<file path="config.mk">
export PLATFORM = asap7
export DESIGN_NAME = rcb_port_arb
export DESIGN_NICKNAME = d
export VERILOG_FILES = /design/src/rtl/rcb_port_arb.sv
export SDC_FILE = /design/constraint.sdc
export NUM_CORES = 2
export LEC_CHECK = 0
export BUFFER_PORTS_ARGS = -buffer_cell BUFx4_ASAP7_75t_R
export CORE_UTILIZATION = 35
export CORNER = WC
export DETAILED_ROUTE_END_ITERATION = 8
export PLACE_DENSITY = 0.61
export SYNTH_ARGS = -nofsm -noshare
export SYNTH_HDL_FRONTEND = slang
export SYNTH_SLANG_ARGS = --single-unit
</file>
<file path="constraint.sdc">
# times in ps, capacitances in fF
create_clock -name clk -period 780 [get_ports clk]
set_input_delay 234 -clock clk [delete_from_list [all_inputs] [get_ports clk]]
set_output_delay 234 -clock clk [all_outputs]
set_load 0.5 [all_outputs]
</file>
<file path="src/rtl/rcb_port_arb.sv">
// Single-port RAM arbiter: strategy reads always win, host writes wait in a FIFO.
// Reads forward the newest queued write to the same address.
module rcb_port_arb #(
    parameter int ADDR_WIDTH   = 14,
    parameter int DATA_WIDTH   = 128,
    parameter int WQ_DEPTH     = 4,
    parameter int STARVE_LIMIT = 8
) (
    input  logic                          clk,
    input  logic                          reset_n,
    input  logic                          sef_rd,
    input  logic [ADDR_WIDTH-1:0]         sef_rd_addr,
    output logic                          rd_valid,
    output logic [DATA_WIDTH-1:0]         rd_data,
    input  logic                          hpb_wr_valid,
    output logic                          hpb_wr_ready,
    input  logic [ADDR_WIDTH-1:0]         hpb_wr_addr,
    input  logic [DATA_WIDTH-1:0]         hpb_wr_data,
    output logic                          ram_en,
    output logic                          ram_we,
    output logic [ADDR_WIDTH-1:0]         ram_addr,
    output logic [DATA_WIDTH-1:0]         ram_wdata,
    input  logic [DATA_WIDTH-1:0]         ram_rdata,
    output logic [$clog2(WQ_DEPTH):0]     wq_count,
    output logic                          starve_evt
);

    localparam int PW = $clog2(WQ_DEPTH);
    localparam int CW = PW + 1;

    logic [ADDR_WIDTH-1:0] addr_q [WQ_DEPTH];
    logic [DATA_WIDTH-1:0] data_q [WQ_DEPTH];
    logic [PW-1:0]         wr_ptr;
    logic [PW-1:0]         rd_ptr;
    logic [CW-1:0]         count;
    logic [7:0]            blk_cnt;
    logic                  fwd_hit_q;
    logic [DATA_WIDTH-1:0] fwd_data_q;
    logic [DATA_WIDTH-1:0] rd_hold;

    logic                  q_nonempty;
    logic                  push;
    logic                  pop;
    logic                  blocked;
    logic                  fwd_hit;
    logic [DATA_WIDTH-1:0] fwd_data;
    logic [PW-1:0]         idx;

    assign q_nonempty   = (count != '0);
    assign hpb_wr_ready = (count < CW'(WQ_DEPTH));
    assign push         = hpb_wr_valid && hpb_wr_ready;
    assign pop          = reset_n && !sef_rd && q_nonempty;
    assign blocked      = sef_rd && q_nonempty;
    assign wq_count     = count;

    // RAM port mux: reads take the port, otherwise drain the queue head
    always_comb begin
        ram_en    = reset_n && (sef_rd || q_nonempty);
        ram_we    = pop;
        ram_addr  = sef_rd ? sef_rd_addr : addr_q[rd_ptr];
        ram_wdata = data_q[rd_ptr];
    end

    // Newest occupied queue entry matching the read address
    always_comb begin
        fwd_hit  = 1'b0;
        fwd_data = '0;
        idx      = '0;
        for (int i = 0; i < WQ_DEPTH; i++) begin
            idx = rd_ptr + PW'(i);
            if (CW'(i) < count && addr_q[idx] == sef_rd_addr) begin
                fwd_hit  = 1'b1;
                fwd_data = data_q[idx];
            end
        end
    end

    // Queue storage, written on accept
    always_ff @(posedge clk) begin
        if (push) begin
            addr_q[wr_ptr] <= hpb_wr_addr;
            data_q[wr_ptr] <= hpb_wr_data;
        end
    end

    // Queue pointers and occupancy
    always_ff @(posedge clk or negedge reset_n) begin
        if (!reset_n) begin
            wr_ptr <= '0;
            rd_ptr <= '0;
            count  <= '0;
        end else begin
            if (push)
                wr_ptr <= wr_ptr + PW'(1);
            if (pop)
                rd_ptr <= rd_ptr + PW'(1);
            if (push && !pop)
                count <= count + CW'(1);
            else if (pop && !push)
                count <= count - CW'(1);
        end
    end

    // Read pipeline: valid and forward capture one cycle after the strobe
    always_ff @(posedge clk or negedge reset_n) begin
        if (!reset_n) begin
            rd_valid   <= 1'b0;
            fwd_hit_q  <= 1'b0;
            fwd_data_q <= '0;
            rd_hold    <= '0;
        end else begin
            rd_valid <= sef_rd;
            if (sef_rd) begin
                fwd_hit_q  <= fwd_hit;
                fwd_data_q <= fwd_data;
            end
            if (rd_valid)
                rd_hold <= rd_data;
        end
    end

    // Read data: forwarded or RAM while valid, held value otherwise
    always_comb begin
        if (rd_valid)
            rd_data = fwd_hit_q ? fwd_data_q : ram_rdata;
        else
            rd_data = rd_hold;
    end

    // Starvation counter and single-cycle event on reaching the limit
    always_ff @(posedge clk or negedge reset_n) begin
        if (!reset_n) begin
            blk_cnt    <= '0;
            starve_evt <= 1'b0;
        end else begin
            starve_evt <= blocked && (blk_cnt == 8'(STARVE_LIMIT - 1));
            if (!blocked)
                blk_cnt <= '0;
            else if (blk_cnt != 8'hFF)
                blk_cnt <= blk_cnt + 8'd1;
        end
    end

endmodule

</file>
-- Word level (Yosys, flattened, before mapping)
Memories as Yosys holds them, arrays and structs flattened.
Cells that the tools add are included.
- register bits after elaboration: 274
- bits of input ports: 288
- memories: 2
- RAM bits: 568
- equal/unequal tests: 7
- multiplexer cells: 17
- order comparisons: 5
- reductions and logical operators: 18
- $add $sub $neg: 7
- memories (memory ; depth ; bits a word ; rd ports ; clocked after Yosys merged registers in ; write ports ; RTL line ; source):
    data_q ; 4 ; 128 ; 4 ; 0 ; 1 ; 32 ; logic [DATA_WIDTH-1:0] data_q [WQ_DEPTH];
    addr_q ; 4 ; 14 ; 4 ; 0 ; 1 ; 31 ; logic [ADDR_WIDTH-1:0] addr_q [WQ_DEPTH];
- operators with widths (kind ; number):
    $mux W128 ; 6
    $eq A14 B14 Y1 ; 4
    $mux W8 ; 2
    $mux W14 ; 1
    $logic_and A1 B1 Y1 ; 12
    $add A8 B1 Y8 const B ; 1
    $eq A8 B3 Y1 const B ; 1
    $ne A8 B8 Y1 const B ; 1
    $lt A1 B3 Y1 const A ; 2
    $lt A2 B3 Y1 const A ; 2
    $mux W1 ; 6
    $mux W3 ; 2
    $add A2 B1 Y2 const B ; 2
    $add A2 B2 Y2 const B ; 2
    $add A3 B1 Y3 const B ; 1
    $logic_not A1 Y1 ; 3
    $lt A3 B3 Y1 const B ; 1
    $reduce_bool A3 Y1 ; 1
    $sub A3 B1 Y3 const B ; 1
    $ne A2 B1 Y1 const B ; 1
    $reduce_bool A2 Y1 ; 1
    $logic_or A1 B1 Y1 ; 1

-- Longest topological paths before layout
An unclocked memory read counts as a cell.
- word-level depth: 7
- mapped depth: 14
- mapped depth without buffers: 9

-- Worst setup path before layout
No wires, ideal clock.
- kind: reg2out
- start: register rd_ptr[1]
- end: output port ram_addr[2]
- arrival: 610.4 ps
- setup slack: -64.4 ps
- cell stages (with the launch flop): 12
- cells stage by stage: DFFASRHQNx1 -> INVx1 -> BUFx2 -> BUFx2 -> BUFx2 -> BUFx2 -> BUFx2 -> BUFx2 -> BUFx2 -> NOR2x1 -> OR3x1 -> OA21x2
- longest elaborated chain between the ends: 2
- RTL lines (item ; RTL line ; source):
    start: declaration ; 34 ; logic [PW-1:0] rd_ptr;
    start signal: assignment ; 96 ; rd_ptr <= rd_ptr + PW'(1);
    $mem_v2 Z4 W14 ; n/a ;
    $mux W14 ; 60 ; ram_addr = sef_rd ? sef_rd_addr : addr_q[rd_ptr];
    end: declaration ; 21 ; output logic [ADDR_WIDTH-1:0] ram_addr,
No other way between the ends.

-- Worst setup path in the final report
- start: register rd_ptr[0]
- end: register fwd_data_q[67]
- longest elaborated chain between the ends: 7
- elaborated cells between the ends (all ways): 17
- those cells by class: 3 x add/sub; 4 x eq/ne; 4 x mux; 4 x reduce/logical; 2 x memory
- RTL lines (item ; RTL line ; source):
    $add A2 B1 Y2 / $mem_v2 Z4 W14 (equally long branches) ; n/a ;
    $mem_v2 Z4 W14 / $eq A14 B14 Y1 (equally long branches) ; n/a ;
    $eq A14 B14 Y1 / $logic_and A1 B1 Y1 (equally long branches) ; 71 ; if (CW'(i) < count && addr_q[idx] == sef_rd_addr) begin
    $logic_and A1 B1 Y1 / $mux W128 (equally long branches) ; 71 ;
    $mux W128 (2 in a row) ; 71 ;
    $mux W128 * ; 71 ;
    end signal: assignment ; 115 ; fwd_data_q <= fwd_data;
    end: declaration ; 38 ; logic [DATA_WIDTH-1:0] fwd_data_q;
Mark *: on every way between the ends. The rest lies on a longest branch, timed or not.
A chain may end at the register's enable or synchronous reset.

==> load_flow_metrics.sql <==
INSERT INTO impl_metrics (metric_group, metric, value, unit) VALUES
('cells_and_area', 'final_cell_count_no_fill', '8265', ''),
('die', 'num_io_pins', '566', ''),
('cells_and_area', 'antenna_cells', '0', ''),
('drt', 'detail_route.wl_per_cell', '3.127', 'um'),
('outcome', 'run_status', 'finished with violations', ''),
('drt', 'viasPerCell', '8.321', ''),
('worst_setup_path', 'critical_path.max_fanout', '8', ''),
('power', 'switchingPower', '2888', 'uW'),
('grt', 'grtUsageTotal', '10.98', '%'),
('placed_design', 'routabilityCongestion', '0.5934', ''),
('worst_setup_path', 'cp.arrival', '948', 'ps'),
('die', 'fp.dieArea', '2566', 'um2'),
('drt', 'drt_first_pass_iters', '4', ''),
('power', 'p_comb_share', '60.5', '%'),
('die', 'die_w', '50.66', 'um'),
('die', 'design.core.area', '2349', 'um2'),
('power', 'total_internal_power', '4813', 'uW'),
('power', 'clock_power_share', '13.1', '%'),
('flow_run', 'max-cap-violations', '0', ''),
('clocking', 'cts-buffers-inserted', '53', ''),
('worst_setup_path', 'worst-r2r-cell-count', '16', ''),
('die', 'floorplan.initialDensity', '35.28', '%'),
('yosys', 'synth.largest_area_cell', 'DFFHQNx1_ASAP7_75t_R', ''),
('grt', 'pin_count_of_the_biggest_net_entering_global_routing', '81', ''),
('yosys', 'synth.most_common_cell', 'AO21x1_ASAP7_75t_R', ''),
('min_path', 'timing.hold.worst.start', 'rd_hold[111]$_DFFE_PN0P_', ''),
('outcome', 'violations_in_the_final_reports', 'setup timing', ''),
('drt', 'postRouteAntennaNets', '0', ''),
('cells_and_area', 'final_nets', '8060', ''),
('clocking', 'cts.root.buffer_cell', 'BUFx16f_ASAP7_75t_R', ''),
('cells_and_area', 'finish.utilization', '41.64', '%'),
('min_path', 'min-delay-path-class', 'flip-flop to flip-flop', ''),
('power', 'worst_ir_drop_vdd', '3356', 'uV'),
('clocking', 'cts-hold-fix-buffers', '0', ''),
('timing', 'fin_crit', '826.8', 'ps'),
('placed_design', 'dp_cells', '7911', ''),
('worst_setup_path', 'r2r-end', 'fwd_data_q[67]$_DFFE_PN0P_', ''),
('yosys', 'synthTopCellsByArea', 'DFFHQNx1_ASAP7_75t_R, AO21x1_ASAP7_75t_R, DFFASRHQNx1_ASAP7_75t_R, NAND2x1_ASAP7_75t_R, OA211x2_ASAP7_75t_R', ''),
('timing', 'timing_worst_slew_pin_value', '257.9', 'ps'),
('min_path', 'worstHoldPathCells', '1', ''),
('placed_design', 'post-dp-hpwl', '16.93', 'mm'),
('worst_setup_path', 'end_kind', 'flip-flop', ''),
('yosys', 'yosys.area.top_type_share', '19.99', '%'),
('yosys', 'synth_sequential_area_ratio', '32.52', '%'),
('power', 'fraction_of_power_spent_switching_nets', '37.45', '%'),
('timing', 'final.setup_skew', '15.99', 'ps'),
('timing', 'final_min_period_over_clock_period', '106.0', '%'),
('worst_setup_path', 'timing.rr.start', 'rd_ptr[0]$_DFFE_PN0P_', ''),
('yosys', 'syn-cell-area', '828.6', 'um2'),
('yosys', 'netlist_top_cells_count', 'AO21x1_ASAP7_75t_R, NAND2x1_ASAP7_75t_R, OA211x2_ASAP7_75t_R', ''),
('yosys', 'yosys_warnings', '1', ''),
('yosys', 'synth_cell_type_count', '39', ''),
('timing', 'final_setup_viols', '216', ''),
('yosys', 'synth.ff_latch_count', '842', ''),
('clocking', 'cts_sinks', '842', ''),
('min_path', 'holdPathEnd', 'rd_hold[111]$_DFFE_PN0P_', ''),
('cells_and_area', 'post_route_cell_area', '978.1', 'um2'),
('worst_setup_path', 'worst-setup-path-type', 'flip-flop to flip-flop', ''),
('grt', 'global_route_wire_length_before_repair', '35.34', 'mm'),
('timing', 'achievable-frequency', '1210', 'MHz'),
('grt', 'via_count_of_the_first_global_routing_pass', '58701', ''),
('yosys', 'synthesis.area_per_instance', '0.1186', 'um2'),
('drt', 'vias', '68773', ''),
('timing', 'setup_slack', '-46.76', 'ps'),
('timing', 'slew_headroom', '19.42', '%'),
('worst_setup_path', 'worstSetupStartpointType', 'flip-flop', ''),
('die', 'die_height', '50.66', 'um'),
('clocking', 'cts_tree', 'done', ''),
('drt', 'remaining_drc_errors', '0', ''),
('cells_and_area', 'flow.area_growth_from_synthesis', '18.03', '%'),
('timing', 'finalSetupTns', '-3650', 'ps');
==> logic make-up after synthesis <==
logic type             synth area share, %
flip-flops                           32.52
other                             0.005279
buffers and inverters                8.321
AND/OR/NAND/NOR                      20.61
AO/OA/AOI/OAI                        37.53
XOR/XNOR                             1.006
==> layout by cell type (no fill, tap or decap), types with 11 or more instances in the layout <==
| cell type | instances |
|---|---|
| AO21x1_ASAP7_75t_R | 1330 |
| NAND2x1_ASAP7_75t_R | 914 |
| OA211x2_ASAP7_75t_R | 690 |
| NOR2x1_ASAP7_75t_R | 585 |
| DFFHQNx1_ASAP7_75t_R | 568 |
| OA21x2_ASAP7_75t_R | 533 |
| BUFx4_ASAP7_75t_R | 502 |
| INVx1_ASAP7_75t_R | 432 |
| AOI21x1_ASAP7_75t_R | 274 |
| DFFASRHQNx1_ASAP7_75t_R | 274 |
| TIEHIx1_ASAP7_75t_R | 274 |
| BUFx2_ASAP7_75t_R | 170 |
| BUFx6f_ASAP7_75t_R | 146 |
| OAI21x1_ASAP7_75t_R | 144 |
| AND3x1_ASAP7_75t_R | 143 |
| AND4x1_ASAP7_75t_R | 124 |
| BUFx12f_ASAP7_75t_R | 104 |
| BUFx4f_ASAP7_75t_R | 74 |
| AND2x2_ASAP7_75t_R | 62 |
| BUFx3_ASAP7_75t_R | 57 |
| BUFx24_ASAP7_75t_R | 51 |
| AO21x2_ASAP7_75t_R | 49 |
| XNOR2x2_ASAP7_75t_R | 42 |
| OR3x1_ASAP7_75t_R | 33 |
| NAND2x2_ASAP7_75t_R | 28 |
| BUFx16f_ASAP7_75t_R | 24 |
| BUFx10_ASAP7_75t_R | 23 |
| BUFx8_ASAP7_75t_R | 23 |
| BUFx5_ASAP7_75t_R | 22 |
| OR2x2_ASAP7_75t_R | 13 |
| AO22x1_ASAP7_75t_R | 11 |
==> metrics by stage <==
step | hold slack, ps | setup slack [ps] | total power [uW]
4_1_cts | 68.31 | -32.03 | 7530
2_1_floorplan | 84.13 | 0.3562 | 5367
3_5_place_dp | 87.15 | -2.777 | 6137
5_1_grt | 72.31 | -56.32 | 7976
3_3_place_gp | 86.01 | -1.315 | 6105
6_report | 87.02 | -46.76 | 7712
==> worst max-delay path by stage <==
stage,start,to,slack (ps),cells past startpoint
after floorplan,rd_ptr[1]$_DFFE_PN0P_,ram_addr[3],0.4,10
after global placement,sef_rd_addr[7],fwd_data_q[33]$_DFFE_PN0P_,-1,12
after detailed placement,sef_rd_addr[7],fwd_data_q[29]$_DFFE_PN0P_,-3,12
after CTS,rd_ptr[1]$_DFFE_PN0P_,fwd_data_q[20]$_DFFE_PN0P_,-32,13
after global routing,rd_ptr[0]$_DFFE_PN0P_,fwd_data_q[69]$_DFFE_PN0P_,-56,16
final,rd_ptr[0]$_DFFE_PN0P_,fwd_data_q[67]$_DFFE_PN0P_,-47,16
==> metal layers <==
| layer | part of all wire (%) | global-route usage (%) | up-vias | wire (um) |
|---|---|---|---|---|
| M2 | 38 | 26.07 | 38418 | 9753 |
| M3 | 48 | 22.21 | 4290 | 12360 |
| M1 | - | - | 25470 | - |
| M6 | 0.039 | 0 | 0 | 10 |
| M4 | 11 | 2.844 | 589 | 2770 |
| M5 | 3.7 | 2.426 | 6 | 954 |
| M7 | 0 | 0 | - | 0 |
==> flip-flops by register name, summed over array words and instances (netlist names) <==
name	cells
blk_cnt	8
rd_hold	128
fwd_hit_q	1
rd_valid	1
wq_count	3
rd_ptr	2
starve_evt	1
wr_ptr	2
data_q	512
addr_q	56
fwd_data_q	128
==> cell type report <==
type	instances	area (um2)
multi-input cells	5041	493.1
inverters	436	19.95
tie cells	274	11.98
clock inverters	23	2.537
clock buffers	77	26.73
flip-flops and latches	842	269.5
repair buffers	1120	140.6
well taps	448	13.06
fillers	11347	1371
repair inverters	4	0.5686
==> worst max-delay path: stages (launching register included) <==
cell and delay, ps:
DFFASRHQNx1_ASAP7_75t_R 86, BUFx6f_ASAP7_75t_R 40, BUFx12f_ASAP7_75t_R 33, BUFx12f_ASAP7_75t_R 28, BUFx4f_ASAP7_75t_R 25, NAND2x1_ASAP7_75t_R 14, OA211x2_ASAP7_75t_R 61, OR3x1_ASAP7_75t_R 56
AO22x2_ASAP7_75t_R 44, OR5x1_ASAP7_75t_R 76, OR4x2_ASAP7_75t_R 98, BUFx6f_ASAP7_75t_R 41, BUFx16f_ASAP7_75t_R 31, BUFx12f_ASAP7_75t_R 47, AND4x1_ASAP7_75t_R 26, OA21x2_ASAP7_75t_R 36
AO21x1_ASAP7_75t_R 33
==> repair_timing <==
action                                  in CTS  in global routing
cloned                                      50                 55
endpoints found under the setup margin     264                379
resized for setup                          495                299
setup buffers                               80                 77
pin swaps                                   32                 65
==> power by group through the flow <==
stage	Combinational, uW	Clock [uW]	Sequential, uW
after floorplan	3360	0	2000
after global placement	4050	0	2060
after detailed placement	4080	0	2060
after CTS	4480	1020	2040
after global routing	4860	1050	2060
final	4670	1010	2040
Power figures use the tool's default switching activity.
